File: src/rtl/axi4_b_err_merger.sv
// Merges forwarded AXI4 B responses with locally generated SLVERR responses
// for dropped write bursts, behind a single registered output slot.
module axi4_b_err_merger #(
    parameter int AXI_ID_WIDTH   = 4,
    parameter int AXI_USER_WIDTH = 4,
    parameter int ERR_DEPTH      = 4
) (
    input  logic                          axi4_aclk,
    input  logic                          axi4_arst,
    input  logic                          drop_valid,
    input  logic [AXI_ID_WIDTH-1:0]       drop_id,
    input  logic [AXI_USER_WIDTH-1:0]     drop_user,
    output logic                          drop_ready,
    input  logic                          wdone,
    input  logic [AXI_ID_WIDTH-1:0]       m_axi4_bid,
    input  logic [1:0]                    m_axi4_bresp,
    input  logic [AXI_USER_WIDTH-1:0]     m_axi4_buser,
    input  logic                          m_axi4_bvalid,
    output logic                          m_axi4_bready,
    output logic [AXI_ID_WIDTH-1:0]       s_axi4_bid,
    output logic [1:0]                    s_axi4_bresp,
    output logic [AXI_USER_WIDTH-1:0]     s_axi4_buser,
    output logic                          s_axi4_bvalid,
    input  logic                          s_axi4_bready,
    output logic [$clog2(ERR_DEPTH):0]    err_pending
);

    localparam int PW = $clog2(ERR_DEPTH);
    localparam int CW = PW + 1;
    localparam logic [CW-1:0] DEPTH_C = CW'(ERR_DEPTH);
    localparam logic [1:0] RESP_SLVERR = 2'b10;

    logic [AXI_ID_WIDTH-1:0]   r_mem_id   [ERR_DEPTH];
    logic [AXI_USER_WIDTH-1:0] r_mem_user [ERR_DEPTH];
    logic [PW-1:0]             r_wptr;
    logic [PW-1:0]             r_rptr;
    logic [CW-1:0]             r_count;
    logic [CW-1:0]             r_done;
    logic                      r_last_err;
    logic                      r_bvalid;
    logic [AXI_ID_WIDTH-1:0]   r_bid;
    logic [1:0]                r_bresp;
    logic [AXI_USER_WIDTH-1:0] r_buser;

    logic w_slot_free;
    logic w_err_elig;
    logic w_gnt_err;
    logic w_gnt_fwd;
    logic w_push;
    logic w_pop;
    logic w_wdone_inc;

    assign w_slot_free = !r_bvalid || s_axi4_bready;
    assign w_err_elig  = (r_done != '0);

    // On a tie, r_last_err picks whichever source lost the previous load.
    assign w_gnt_err = w_slot_free && w_err_elig
                       && (!m_axi4_bvalid || !r_last_err);
    assign w_gnt_fwd = w_slot_free && m_axi4_bvalid
                       && (!w_err_elig || r_last_err);

    assign drop_ready    = (r_count < DEPTH_C) && !axi4_arst;
    assign m_axi4_bready = w_gnt_fwd && !axi4_arst;

    assign w_push      = drop_valid && drop_ready;
    assign w_pop       = w_gnt_err;
    assign w_wdone_inc = wdone && (r_done < r_count);

    always_ff @(posedge axi4_aclk) begin
        if (w_push) begin
            r_mem_id[r_wptr]   <= drop_id;
            r_mem_user[r_wptr] <= drop_user;
        end
    end

    always_ff @(posedge axi4_aclk or posedge axi4_arst) begin
        if (axi4_arst) begin
            r_wptr     <= '0;
            r_rptr     <= '0;
            r_count    <= '0;
            r_done     <= '0;
            r_last_err <= 1'b0;
        end else begin
            if (w_push) begin
                r_wptr <= r_wptr + PW'(1);
            end
            if (w_pop) begin
                r_rptr <= r_rptr + PW'(1);
            end
            r_count <= r_count + CW'(w_push) - CW'(w_pop);
            r_done  <= r_done + CW'(w_wdone_inc) - CW'(w_pop);
            if (w_gnt_err) begin
                r_last_err <= 1'b1;
            end else if (w_gnt_fwd) begin
                r_last_err <= 1'b0;
            end
        end
    end

    always_ff @(posedge axi4_aclk or posedge axi4_arst) begin
        if (axi4_arst) begin
            r_bvalid <= 1'b0;
            r_bid    <= '0;
            r_bresp  <= '0;
            r_buser  <= '0;
        end else if (w_slot_free) begin
            r_bvalid <= w_gnt_err || w_gnt_fwd;
            if (w_gnt_err) begin
                r_bid   <= r_mem_id[r_rptr];
                r_bresp <= RESP_SLVERR;
                r_buser <= r_mem_user[r_rptr];
            end else if (w_gnt_fwd) begin
                r_bid   <= m_axi4_bid;
                r_bresp <= m_axi4_bresp;
                r_buser <= m_axi4_buser;
            end
        end
    end

    assign s_axi4_bvalid = r_bvalid;
    assign s_axi4_bid    = r_bid;
    assign s_axi4_bresp  = r_bresp;
    assign s_axi4_buser  = r_buser;
    assign err_pending   = r_count;

endmodule

File: config.mk
export PLATFORM = asap7
export DESIGN_NAME = axi4_b_err_merger
export DESIGN_NICKNAME = d
export VERILOG_FILES = /design/src/rtl/axi4_b_err_merger.sv
export SDC_FILE = /design/constraint.sdc
export NUM_CORES = 1
export LEC_CHECK = 0
export BUFFER_PORTS_ARGS = -buffer_cell BUFx2_ASAP7_75t_R
export CORE_MARGIN = 0.75
export CORE_UTILIZATION = 30
export CORNER = TC
export CTS_BUF_LIST = BUFx8_ASAP7_75t_R
export DETAILED_ROUTE_END_ITERATION = 12
export GPL_ROUTABILITY_DRIVEN = 0
export PLACE_DENSITY = 0.56
export SETUP_SLACK_MARGIN = 40.0
export SLEW_MARGIN = 20
export SYNTH_ARGS = -nofsm -noshare
export SYNTH_HDL_FRONTEND = slang
export SYNTH_SLANG_ARGS = --single-unit
File: constraint.sdc
# times in ps, capacitances in fF
create_clock -name axi4_aclk -period 470 [get_ports axi4_aclk]
set_clock_uncertainty 5 [all_clocks]
set_input_delay 117.5 -clock axi4_aclk [delete_from_list [all_inputs] [get_ports axi4_aclk]]
set_output_delay 117.5 -clock axi4_aclk [all_outputs]
set_load 0.5 [all_outputs]
* Word-level counts from Yosys, hierarchy flattened *
Memory sizes are Yosys's and may differ from the RTL's.
Index checks and enable logic that the tools add are counted.

storage, ports and cells
  register bits = 22
  bits in latches = 0
  memory bits (writable) = 32
  memory bits (read-only) = 0
  input port bits = 24
  output and inout bits = 16
  word-level logic and storage cells = 49
  memories = 2

operators by class
  $add $sub $neg = 6
  multiply operators = 0
  div/mod/pow operators = 0
  order comparisons = 2
  eq/ne operators = 0
  shift operators = 0
  mux-type cells = 10
  bitwise logic cells = 0
  reduce and logical (&&, ||, !) cells = 20

memories
  name        depth  width  read ports  clocked after Yosys merged registers in  wr ports  RTL line  RTL
  r_mem_id    4      4      1           0                                        1         33        logic [AXI_ID_WIDTH-1:0] r_mem_id [ERR_DEPTH];
  r_mem_user  4      4      1           0                                        1         34        logic [AXI_USER_WIDTH-1:0] r_mem_user [ERR_DEPTH];

operator list
  cell                   number
  $mux W4                4
  $logic_and A1 B1 Y1    8
  $add A3 B1 Y3          2
  $sub A3 B1 Y3          2
  $logic_not A1 Y1       5
  $add A2 B1 Y2 const B  2
  $logic_or A1 B1 Y1     4
  $mux W1                4
  $mux W2                2
  $lt A3 B3 Y1           1
  $lt A3 B3 Y1 const B   1
  $reduce_bool A3 Y1     1
  $reduce_and A2 Y1      1
  $reduce_bool A2 Y1     1

* Depth between registers and ports, before layout *
Gate-level depths: netlist of run 1.

  depth in word-level cells = 6
  mapped depth = 9
  mapped depth without buffers = 8

* Least setup slack after synthesis of run 1 *
Ideal clock, no wire load.

  path kind = in2reg
  start = input axi4_arst
  end = register r_count[2] (netlist: err_pending[2])
  library setup time = 18.8 ps
  data arrival time = 332.0 ps
  required time = 446.2 ps
  path slack = 114.2 ps
  stages on the path = 7
  buffers on the path = 0
  path through = INVx4 > AND3x1 > XNOR2x2 > OR2x2 > FAx1 > XNOR2x2 > XNOR2x2

between the ends
  word-level cells in the longest chain between the ends = 5

ends and longest elaborated chain
  item                               RTL line  RTL
  start, declared                    9         input logic axi4_arst,
  $logic_not A1 Y1 (no source line)  n/a
  $logic_and A1 B1 Y1                62        assign drop_ready = (r_count < DEPTH_C) && !axi4_arst;
  $logic_and A1 B1 Y1                65        assign w_push = drop_valid && drop_ready;
  $add A3 B1 Y3                      90        r_count <= r_count + CW'(w_push) - CW'(w_pop);
  $sub A3 B1 Y3                      90
  end signal, assigned               90
  end, declared                      37        logic [CW-1:0] r_count;

Every way passes these cells.
A chain may end at the register's enable or synchronous reset.

* Worst setup path after layout of run 1 *
  start = register r_done[0]
  end = output m_axi4_bready

between the ends
  word-level cells in the longest chain between the ends = 5

ends and longest elaborated chain
  item                    RTL line  RTL
  start, declared         38        logic [CW-1:0] r_done;
  start signal, assigned  91        r_done <= r_done + CW'(w_wdone_inc) - CW'(w_pop);
  $reduce_bool A3 Y1      54        assign w_err_elig = (r_done != '0);
  $logic_not A1 Y1        60        && (!w_err_elig || r_last_err);
  $logic_or A1 B1 Y1      60
  $logic_and A1 B1 Y1     60
  $logic_and A1 B1 Y1     63        assign m_axi4_bready = w_gnt_fwd && !axi4_arst;
  end, declared           19        output logic m_axi4_bready,

Every way passes these cells.

==> impl.org, run 1 <==
** Routing
- Routed wire length per instance :: 1.562 um
- Via/cell ratio :: 5.902
- In the routed design, unresolved DRC markers number 0.
- Number of violations reported at the end of detailed-routing iteration 0 :: 51
- First-pass DRT Iterations :: 4
- For this block, the routed nets add up to 667 um of wire.
- M2 layer wirelength in the final routing :: 304 um
- Antenna Nets Post-Route :: 0
- Across all layers, the routed design uses 2,520 vias.
- Routed length on M4 :: 46 um
- M3 wire length :: 298 um

** Logic synthesis
- Async S/R FF share, synth :: 40.74%
- The netlist uses 33 different library cells.
- Dominant cells by area after synthesis :: DFFHQNx1, DFFASRHQNx1, NAND2x1, OA21x2, OA211x2
- Mapped Avg Cell Area :: 0.1372 sq um
- Summing every instance area after synthesis gives 39.51 sq um.
- The synthesized design spends more area on one cell type than any other, namely DFFHQNx1.
- Sequential element share of the synthesized area :: 44.72%
- For this run, the number of Yosys warnings is 1.
- Primary flip-flop cell chosen by synthesis mapping :: DFFHQNx1
- After synthesis, the largest area contributor takes up 23.62% of total cell area.
- Dominant cell by count in the synthesized netlist :: NAND2x1
- Cells after Synth :: 288
- Counting flops and latches in the post-synthesis netlist gives 54.
- The commonest cells after synthesis are NAND2x1, INVx1, OA21x2, DFFHQNx1, DFFASRHQNx1.

** Critical path
- Data arrives at the worst endpoint at 241 ps.
- Required time of the worst setup path :: 348 ps
- Across all register-to-register paths, the minimum setup slack is 137 ps.
- Worst Path Class, Setup :: flip-flop to primary output
- Critical path launch point type :: flip-flop
- Of all nets on the critical path, the largest fanout is 7.
- Following the worst setup path forward leads to its endpoint at m_axi4_bready.
- The worst setup path is captured at a primary output.
- Endpoint of the worst-slack reg-to-reg timing path :: err_pending[2]
- Counting cells, the worst reg-to-reg path comes to 7.
- The startpoint identified for the worst register-to-register timing path is r_done[0].
- Start point of the critical path :: r_done[0]

** Global route
- Tot GR Track Use :: 4.981%
- Entering global routing, the biggest net connects 34 pins.
- The number of global-route vias before repair came to 2,213.
- Remaining global-route overflow :: 0
- First-pass GRT wire length :: 1053 um

** Timing
- Peak clock frequency supported by timing :: 2.752 GHz
- Setup Total Neg Slack :: 0 ps
- Setup violations remaining at the end of the flow were counted as 0.
- Setup repair after global routing left no endpoint under its margin.
- Dividing the final minimum period by the clock period gives 77.30%.
- The final hold violation count came to 0.
- Worst relative slew slack :: 50.52%
- The count of pins over their slew limit was 0.
- The smallest clock period supported by the final layout is computed as 363.3 ps.
- Measured slew at the worst slew-check pin :: 158.3 ps

** Floorplanning
- Effective utilization at floorplan :: 30.44%
- After floorplanning, the core was divided into 42 placement rows.
- Measured along the x axis, the die boundary spans 12.98 um.
- Pin placement for this block handled 40 I/O pins.
- Die ar. :: 168.4 sq um
- Std-Cell Core Area :: 129.8 sq um
- Die Y-Extent :: 12.98 um

** Clock tree
- Number of H-tree levels :: 2
- Post CTS Setup Buffer Count :: 0
- Clock latency on the worst-skew pair, taken at its later pin, is 50 ps.
- Deepest clock path buffer count :: 2
- The root buffer cell chosen for the clock tree is BUFx8.
- Clock-pin slew on the worst setup and hold paths :: 19 ps
- Clock tree from TritonCTS :: built
- The tree built by TritonCTS fans out to 54 sinks.
- TritonCTS buffer count :: 5
- The number of gates resized after CTS was 0.
- CTS hold repair buffers :: 0

** Cells and area
- 0 antenna diodes ended up in the layout.
- In the final layout, the share of cells above drive strength 1 is 35.57%.
- Signed area change from the synthesized netlist to the final layout :: 13.84%
- Final nets :: 368

** Worst hold path
- In this run the most critical hold path is launched from r_last_err.
- The min-delay analysis places its worst path in the category flip-flop to flip-flop.

** Power and ir drop
- Leakage :: 30.74 nW
- Total chip power :: 0.7633 mW
- Across the VDD grid, the largest voltage drop is 2.446 mV.
- Power density over the cells :: 16,970 nW/um^2

** Placed design
- The count of buffers added on input and output ports is 39.
- Summed over all nets, the half-perimeter wirelength after detailed placement is 466.2 um.

** Run status
- The run finished with clean final reports.

** Job
- Max-cap check violation count :: 0
==> layer usage <==
metal  global-route usage (%)  vias up  share of wire [%]
M6                          0        0                  0
M1                          -     1013                  -
M3                      9.048      101                 45
M2                      12.34     1386                 46
M5                      1.606        0                2.5
M4                      1.516       20                6.9
M7                          0        -                  0
==> cell type report <==
type	instances	area (sq um)
clock buffers	5	0.8748
clock inverters	3	0.2041
fillers	635	84.84
inverters	41	1.910
multi-input cells	176	17.80
flip-flops and latches	54	17.67
well taps	84	2.449
tie cells	22	0.9623
repair buffers	42	3.106
==> worst min-delay path by stage <==
stage,cells past startpoint,slack [ps],end
final,1,52,r_last_err
after global routing,1,56,r_last_err
after CTS,1,52,r_last_err
after detailed placement,1,53,r_last_err
after global placement,1,52,r_last_err
after floorplan,1,50,r_last_err
==> state kept, by name, indices dropped and copies added, names as in the netlist <==
register / flops
r_mem_id: 16
r_rptr: 2
s_axi4_buser: 4
s_axi4_bid: 4
r_done: 3
r_mem_user: 16
r_wptr: 2
err_pending: 3
s_axi4_bresp: 2
r_last_err: 1
s_axi4_bvalid: 1
==> power breakdown <==
part	total (mW)	internal, mW	leakage, nW	switching, mW
Sequential	0.319	0.258	11.3	0.0609
Clock	0.0834	0.0388	1.40	0.0446
Combinational	0.361	0.208	18.0	0.153
Total	0.763	0.505	30.7	0.259
==> stage by stage <==
step	hold slack, ps	utilization (%)	area, sq um	cells	setup slack (ps)
final	51.97	34.65	44.98	427	106.7
after global routing	55.51	34.65	44.98	427	95.96
after CTS	52.42	34.65	44.98	427	104.5
after detailed placement	52.95	33.82	43.90	419	75.17
after global placement	51.74	33.82	43.90	419	81.29
after floorplan	49.87	-	40.43	309	114.2
==> critical path, stage by stage (launching register included) <==
cell         delay (ps)
DFFASRHQNx1          84
AND3x1               43
OA21x2               27
AND2x2               20
BUFx2                17
==> placed cells by master (no fill, tap or decap), types with 2 or more instances in the layout <==
master / n
NAND2x1: 45
BUFx2: 39
INVx1: 38
OA21x2: 35
DFFHQNx1: 32
DFFASRHQNx1: 22
TIEHIx1: 22
AO21x1: 18
OA211x2: 18
NOR2x1: 17
OR3x1: 12
XNOR2x2: 8
BUFx8: 5
AND2x2: 4
AND3x1: 3
INVx4: 3
AND4x1: 3
BUFx3: 3
INVx2: 2
FAx1: 2
==> cell families (layout without fill, tap and decap cells) <==
kind of cell    after synthesis  in the layout  share of synthesized area [%]
simple gates                 87             87                          19.74
xor+xnor                      8              8                          3.247
other cells                   1             22                         0.1107
fa+ha+maj                     3              3                          1.365
compound gates               78             78                          20.70
buf+inv                      57             91                          10.11
flops                        54             54                          44.72
Note: power is estimated with default switching activity, not from simulation.
==> inputs of run 2 (changes only) <==
- clock period: 470 -> 370 ps (I/O delays scaled with it)
==> run 2 against run 1 <==
Against the previous run: cell area is 1.6% higher; core utilization is 0.56 points higher; clock power is 31% higher; via count is 1.9% lower; non-clock buffer count is 7 higher; sequential share of layout area is 0.63 points lower; final cell count is 1.6% higher; count of clock-buffer cells in the layout stayed put; wire length is 0.15% higher.
==> impl.org, run 2 (synthesis gave the netlist of run 1 again) <==
** Routing
- Via/cell ratio :: 5.698 (-3.4%)
- First-pass DRT Iterations :: 3 (-1)
- Total detailed-routing wirelength :: 668 um (+0.15%)
- The violation count after the first detailed-route iteration was 48 (-5.9%).
- DRC violation count after routing :: 0 (unchanged)
- The count of nets left with antenna violations after detail routing came to 0 (unchanged).
- Total vias in the final route :: 2,473 (-1.9%)
- The average wire per standard cell was 1.539 um (-1.5%).

** Floorplanning
- Effective utilization at floorplan :: 30.44% (unchanged)
- The width of the die came to 12.98 um (unchanged).
- The placeable core region is 129.8 sq um (unchanged).
- The height of the die is 12.98 um (unchanged).
- The number of standard-cell rows in the floorplan was 42 (unchanged).
- The area of the die was 168.4 sq um (unchanged).
- Num ports :: 40 (unchanged)

** Placed design
- The post-detailed-placement cell area was 44.50 sq um (+1.4%).
- The number of port buffers is 39 (unchanged).
- DP HPWL :: 478.7 um (+2.7%)
- The total placed cells including tap cells came to 425 (+1.4%).

** Power and ir drop
- The power density over cell area was 21,420 nW/um^2 (+26%).
- The post-layout total power is 0.9791 mW (+28%).
- The static leakage is 32.04 nW (+4.2%).
- The highest ir drop seen on vdd is 3.485 mV (+42%).

** Critical path
- Setup crit end kind :: primary output
- Reg2Reg Depth :: 7 (unchanged)
- Start point of the critical path :: r_done[2]
- Maximum fanout encountered on the critical timing path :: 4 (-3)
- The worst setup path is of the flip-flop to primary output kind.
- STA classifies the critical path startpoint as a flip-flop.
- The setup slack of the most critical reg-to-reg path was 55 ps (-83 ps).
- Endpoint of the worst-slack reg-to-reg timing path :: err_pending[2]
- Critical path capture point :: m_axi4_bready
- Worst reg2reg path startpoint :: r_done[2]
- The required time reported for the critical path endpoint came to 273 ps (-75 ps).
- Worst path arrival time :: 223 ps (-17 ps)

** Clock tree
- Clock-pin slew on the worst setup and hold paths :: 19 ps (about the same)
- The number of clock sinks was 54 (unchanged).
- The clock tree buffer depth is 2 (unchanged).
- The number of H-tree branching levels came to 2 (unchanged).
- Clock network latency to the later pin of the worst-skew pair :: 50 ps (about the same)
- The number of buffers inserted during clock tree synthesis came to 5 (unchanged).
- CTS placed an instance of BUFx8 at the clock tree root.
- TritonCTS built the clock tree.

** Cells and area
- From synthesis to final layout, the design area changed by 15.68%.
- The library cells used most frequently in the layout, excluding fill and tap cells, are NAND2x1, BUFx2, INVx1.
- The post-route cell area was 45.71 sq um (+1.6%).
- Regs by FF count :: r_mem_id (16), r_mem_user (16)
- Number of antenna diodes :: 0 (unchanged)
- Share of layout cells above drive strength 1 :: 37.43% (+1.9 points)
- Leaving out fill and tap cells, the most frequent cell in the layout is NAND2x1.
- Final nets :: 375 (+1.9%)
- Non-Filler Instances :: 434 (+1.6%)

** Timing
- Final min period :: 321.0 ps
- The worst max-slew margin expressed relative to the limit came to 51.09% (+0.58 points).
- Hold violation total from the final report :: 0 (unchanged)
- Measured slew at the worst slew-check pin :: 156.5 ps (-1.849 ps)
- Final-report max-slew violation count :: 0 (unchanged)
- Setup repair after global routing missed its margin :: no
- In the finished design, the share of the clock period the worst path needs comes to 86.75%.
- Peak clock frequency supported by timing :: 3.116 GHz
- The final hold slack is 52.40 ps (+0.4240 ps).
- The count of final setup violators was 0 (unchanged).
- Setup Total Neg Slack :: 0 ps (unchanged)

** Worst hold path
- Tightest Hold Check Type :: flip-flop to flip-flop

** Global route
- Largest net degree at the start of global routing :: 34 (unchanged)
- Global Route M2 Usage :: 11.89% (-0.46 points)
- The M3 routing resource usage after global routing is 10.13% (+1.1 points).
- Tot GR Track Use :: 5.181% (+0.20 points)
- The global route total overflow was 0 (unchanged).
- The first-pass GRT wire length is 1108 um (+5.2%).
- The number of global-route vias before repair was 2,436 (+10%).
- M4 track demand over resource :: 1.637% (+0.12 points)
- Top Usage Layer GRT :: M2

** Run status
- Outcome :: finished, final reports clean

** Job
- Max-cap check violation count :: 0 (unchanged)
## run 2: cell types whose count changed in the layout (fill, tap and decap cells not counted), sizes merged
cell / before / now
BUF: 47 / 54
## run 2: worst min path at each step
| stage | start | endpoint | cells past startpoint |
|---|---|---|---|
| 6_report | r_last_err | r_last_err | 1 |
| 3_5_place_dp | r_last_err | r_last_err | 1 |
| 5_1_grt | r_last_err | r_last_err | 1 |
| 3_3_place_gp | r_last_err | r_last_err | 1 |
| 4_1_cts | r_last_err | r_last_err | 1 |
| 2_1_floorplan | r_last_err | r_last_err | 1 |
## run 2: cell type report
| cell class | instances | area [sq um] |
|---|---|---|
| well taps | 84 | 2.449 |
| clock buffers | 5 | 0.8748 |
| repair buffers | 49 | 3.776 |
| flip-flops and latches | 54 | 17.67 |
| multi-input cells | 176 | 17.82 |
| fillers | 639 | 84.11 |
| inverters | 41 | 1.910 |
| clock inverters | 3 | 0.2479 |
| tie cells | 22 | 0.9623 |
## run 2: per-stage QoR
stage	utilization (%)	setup slack, ps
CTS	35.14	42.09
global route	35.21	41.75
global placement	34.28	31.27
detailed placement	34.28	30.52
finish	35.21	49.03
floorplan	-	40.69
## run 2: repair_timing
action                                  in CTS  in global routing
endpoints found under the setup margin       0                  1
resized for setup                            0                  0
setup buffers                                0                  1
hold buffers                                 0                  0
## run 2: power by group
part	switching, mW	total, mW	internal, mW
Clock	0.0585	0.109	0.0501
Sequential	0.0720	0.400	0.328
Combinational	0.199	0.471	0.272
Total	0.330	0.979	0.649
## run 2: routing by layer
| layer | wire length [um] | vias to the layer above |
|---|---|---|
| M1 | - | 1027 |
| M2 | 300 | 1352 |
| M3 | 303 | 75 |
| M4 | 41 | 19 |
| M5 | 22 | 0 |
| M6 | 0 | 0 |
| M7 | 0 | - |
## run 2: worst max-delay path: stages (launching register included)
cell,delay (ps)
DFFASRHQNx1,72
AND3x1,37
OA21x2,28
AND2x2,20
BUFx2,17
==> inputs of run 3 (changes only) <==
- ABC_AREA: not set -> 1
==> run 3 against run 2 <==
Against the previous run: flip-flop and latch count did not move; clock power hardly changed; worst hold slack got worse by 1.7 ps; final cell count grew 3.2%; non-clock buffer count shrank 2; fmax is 2.1% higher; total power is 5.2% higher; worst setup slack better by 6.5 ps; synthesized cell count rose by 3.5%; register-to-register slack better by 19 ps; die area is 3.1% higher; via count is 2.8% higher; largest cell class unchanged.
==> impl.org, run 3 <==
** Cells and area
- The filler-free cell count of the finished design came to 448 (+3.2%).
- Final nets :: 387 (+3.2%)
- Number of antenna diodes :: 0 (unchanged)
- Most common library cell in the layout ignoring fill and taps :: NOR2x1
- Fill cell total of the finished layout :: 678 (+6.1%)
- Regs by FF count :: r_mem_id (16), r_mem_user (16)
- The area growth from synthesis to layout is 15.94%.
- In the layout the commonest cells are NOR2x1, BUFx2, OA21x2.
- The share of layout cells above drive strength 1 was 32.32% (-5.1 points).

** Floorplanning
- The starting density of the core was 30.20% (-0.24 points).
- The area of the die came to 173.6 sq um (+3.1%).
- Num ports :: 40 (unchanged)
- Std-Cell Core Area :: 135.4 sq um (+4.3%)
- The width of the die was 13.18 um (+1.5%).
- The height of the die came to 13.18 um (+1.5%).
- The number of standard-cell rows in the floorplan was 43 (+2.4%).

** Placed design
- The half-perimeter wire length after placement came to 496.6 um (+3.7%).
- Setup slack after placement :: 33.10 ps (+2.584 ps)
- # placed instances :: 438 (+3.1%)
- Total of buffers placed on input and output ports :: 39 (unchanged)

** Global route
- Remaining global-route overflow :: 0 (unchanged)
- Largest net degree at the start of global routing :: 23 (-32%)
- The overall global routing resource usage was 5.289% (+0.11 points).
- M2 is the most crowded layer.
- Global Route M2 Usage :: 12.95% (+1.1 points)
- Vias in the first global route :: 2,404 (-1.3%)
- The first-pass GRT wire length came to 1175 um (+6.0%).
- M4 track demand over resource :: 1.987% (+0.35 points)
- The M3 routing resource usage after global routing is 9.506% (-0.63 points).

** Critical path
- The worst setup path is captured at a primary output.
- The number of buffer and inverter instances along the worst setup path was 1 (unchanged).
- Cells along the critical path :: AND3x2, OAI21x1, NOR2x1, BUFx2
- Number of cells on the critical path :: 4 (unchanged)
- The number of cells on the worst reg-to-reg path is 6 (-1).
- Cell at the slowest stage of the critical path :: DFFASRHQNx1
- Worst Path Class, Setup :: flip-flop to primary output
- Broken down by cell family, the worst path's largest delay share belongs to flip-flops.
- Required time of the worst setup path :: 273 ps (about the same)
- The data arrival at the endpoint of the critical path is 217 ps (-6 ps).
- The worst setup path is launched from a flip-flop.
- Critical Path Max Stage Delay :: 71 ps (about the same)
- Maximum fanout encountered on the critical timing path :: 4 (unchanged)

** Timing
- The worst setup margin is 55.51 ps (+6.482 ps).
- The slew at the pin closest to its max-slew limit is 134.1 ps (-22.35 ps).
- Final setup viols :: 0 (unchanged)
- The final cycle utilization of the critical path came to 85.00% (-1.8 points).
- Final min period :: 314.5 ps (-6.482 ps)
- Worst-case hold slack :: 50.65 ps (-1.746 ps)
- The worst max-slew margin expressed relative to the limit came to 58.08% (+7.0 points).
- Setup Total Neg Slack :: 0 ps (unchanged)
- Peak clock frequency supported by timing :: 3.180 GHz (+2.1%)
- Hold violation total from the final report :: 0 (unchanged)
- The count of pins over their slew limit is 0 (unchanged).
- Setup repair after global routing left no endpoint under its margin.

** Power and ir drop
- The static leakage was 32.49 nW (+1.4%).
- The power density over cell area was 21,720 nW/um^2 (+1.4%).
- Highest ir drop seen on vdd :: 4.368 mV (+25%)

** Logic synthesis
- The most used flip-flop cell after synthesis is DFFHQNx1.
- Dominant cells by area after synthesis :: DFFHQNx1, DFFASRHQNx1, NOR2x1, OA21x2, AO21x1
- The top-area cell type share of the netlist area is 22.82% (-0.80 points).
- The cell area after synthesis is 40.90 sq um (+3.5%).
- Dominant cell by count in the synthesized netlist :: NOR2x1
- Most area-hungry cell type in the Yosys netlist :: DFFHQNx1
- The gate count after technology mapping came to 298 (+3.5%).
- Sorting the synthesized cells by how often they occur yields NOR2x1, OA21x2, DFFHQNx1, AO21x1, INVx1.
- Count of unique library cells instantiated by Yosys :: 30 (-9.1%)
- The fraction of the yosys area taken by sequential cells came to 43.21% (-1.5 points).
- The post-synthesis average cell area came to 0.1372 sq um (about the same).
- The share of async-settable or async-resettable flops after synthesis was 40.74% (unchanged).
- The total number of yosys warnings was 1 (unchanged).
- Flop and latch count out of synthesis :: 54 (unchanged)

** Routing
- The total length of routed wires was 714 um (+6.9%).
- The total number of vias came to 2,543 (+2.8%).
- Number of violations reported at the end of detailed-routing iteration 0 :: 72 (+50%)
- The average wire per standard cell is 1.594 um (+3.5%).
- The total iterations of the first detailed-routing run is 2 (-1).
- DRC violation count after routing :: 0 (unchanged)
- Via/cell ratio :: 5.676 (-0.38%)
- The count of nets left with antenna violations after detail routing is 0 (unchanged).

** Clock tree
- TritonCTS built the clock tree.
- Root buffer cell :: BUFx8
- TritonCTS buffer count :: 5 (unchanged)
- Clock sink total :: 54 (unchanged)
- Clock-pin slew on the worst setup and hold paths :: 20 ps (about the same)
- The count of hold buffers inserted by post-cts repair came to 0 (unchanged).
- Clock network latency to the later pin of the worst-skew pair :: 51 ps (about the same)
- The number of H-tree branching levels came to 2 (unchanged).
- The post-cts sizing count is 0 (unchanged).
- Deepest clock path buffer count :: 2 (unchanged)

** Run status
- The run finished with clean final reports.

** Job
- Max-cap check violation count :: 0 (unchanged)

** Worst hold path
- The tightest min-delay check is of the flip-flop to flip-flop type.
- The number of cells on the worst hold path came to 1 (unchanged).
run 3: per-stage QoR:
step,util (%),area [sq um],total power [mW]
finish,35.01,47.41,1.030
global route,35.01,47.41,1.076
CTS,34.88,47.24,1.034
detailed placement,34.05,46.12,0.9254
global placement,34.05,46.12,0.9227
floorplan,-,41.82,0.8594
run 3: cells by family (layout without fill, tap and decap cells):
group	after synthesis	after routing	synth area share [%]
buffers and inverters	42	85	7.380
xor gates and xnor gates	8	8	3.137
adders and majority gates	3	3	1.319
other	1	22	0.1070
AOI/OAI and AO/OA	87	87	21.60
and+or+nand+nor	103	103	23.24
DFF	54	54	43.21
run 3: repair_timing:
action | CTS | global route
hold endpoints to repair | 0 | 0
endpoints found under the setup margin | 0 | 1
setup buffers | 0 | 2
run 3: area by class of cell:
cell class	instances	area (sq um)	share of cell area (%)
well taps	86	2.508	5.289
clock buffers	5	0.8748	1.845
repair buffers	47	3.601	7.595
tie cells	22	0.9623	2.030
flip-flops and latches	54	17.67	37.27
multi-input cells	201	20.16	42.53
clock inverters	3	0.2479	0.5228
inverters	30	1.385	2.921
run 3: power by group:
| part | switching [mW] | leakage, nW | internal, mW |
|---|---|---|---|
| Combinational | 0.258 | 19.6 | 0.267 |
| Sequential | 0.0631 | 11.4 | 0.332 |
| Clock | 0.0597 | 1.48 | 0.0501 |
run 3: metal layers:
layer  vias up  share of wire (%)  routed length, um
M7           -                  0                  0
M6           0                  0                  0
M5           0                2.2                 16
M4          21                7.0                 50
M3          92                 44                313
M2        1384                 47                334
M1        1046                  -                  -
run 3: final timing paths:
kind	slack, ps	from	end
min reg2reg	51	s_axi4_bresp[1]	s_axi4_bresp[1]
max reg2reg	74	err_pending[2]	err_pending[2]
max in group asynchronous	264	axi4_arst	err_pending[1]
max	56	r_done[2]	m_axi4_bready
min	51	s_axi4_bresp[1]	s_axi4_bresp[1]
min in group asynchronous	71	axi4_arst	r_done[1]
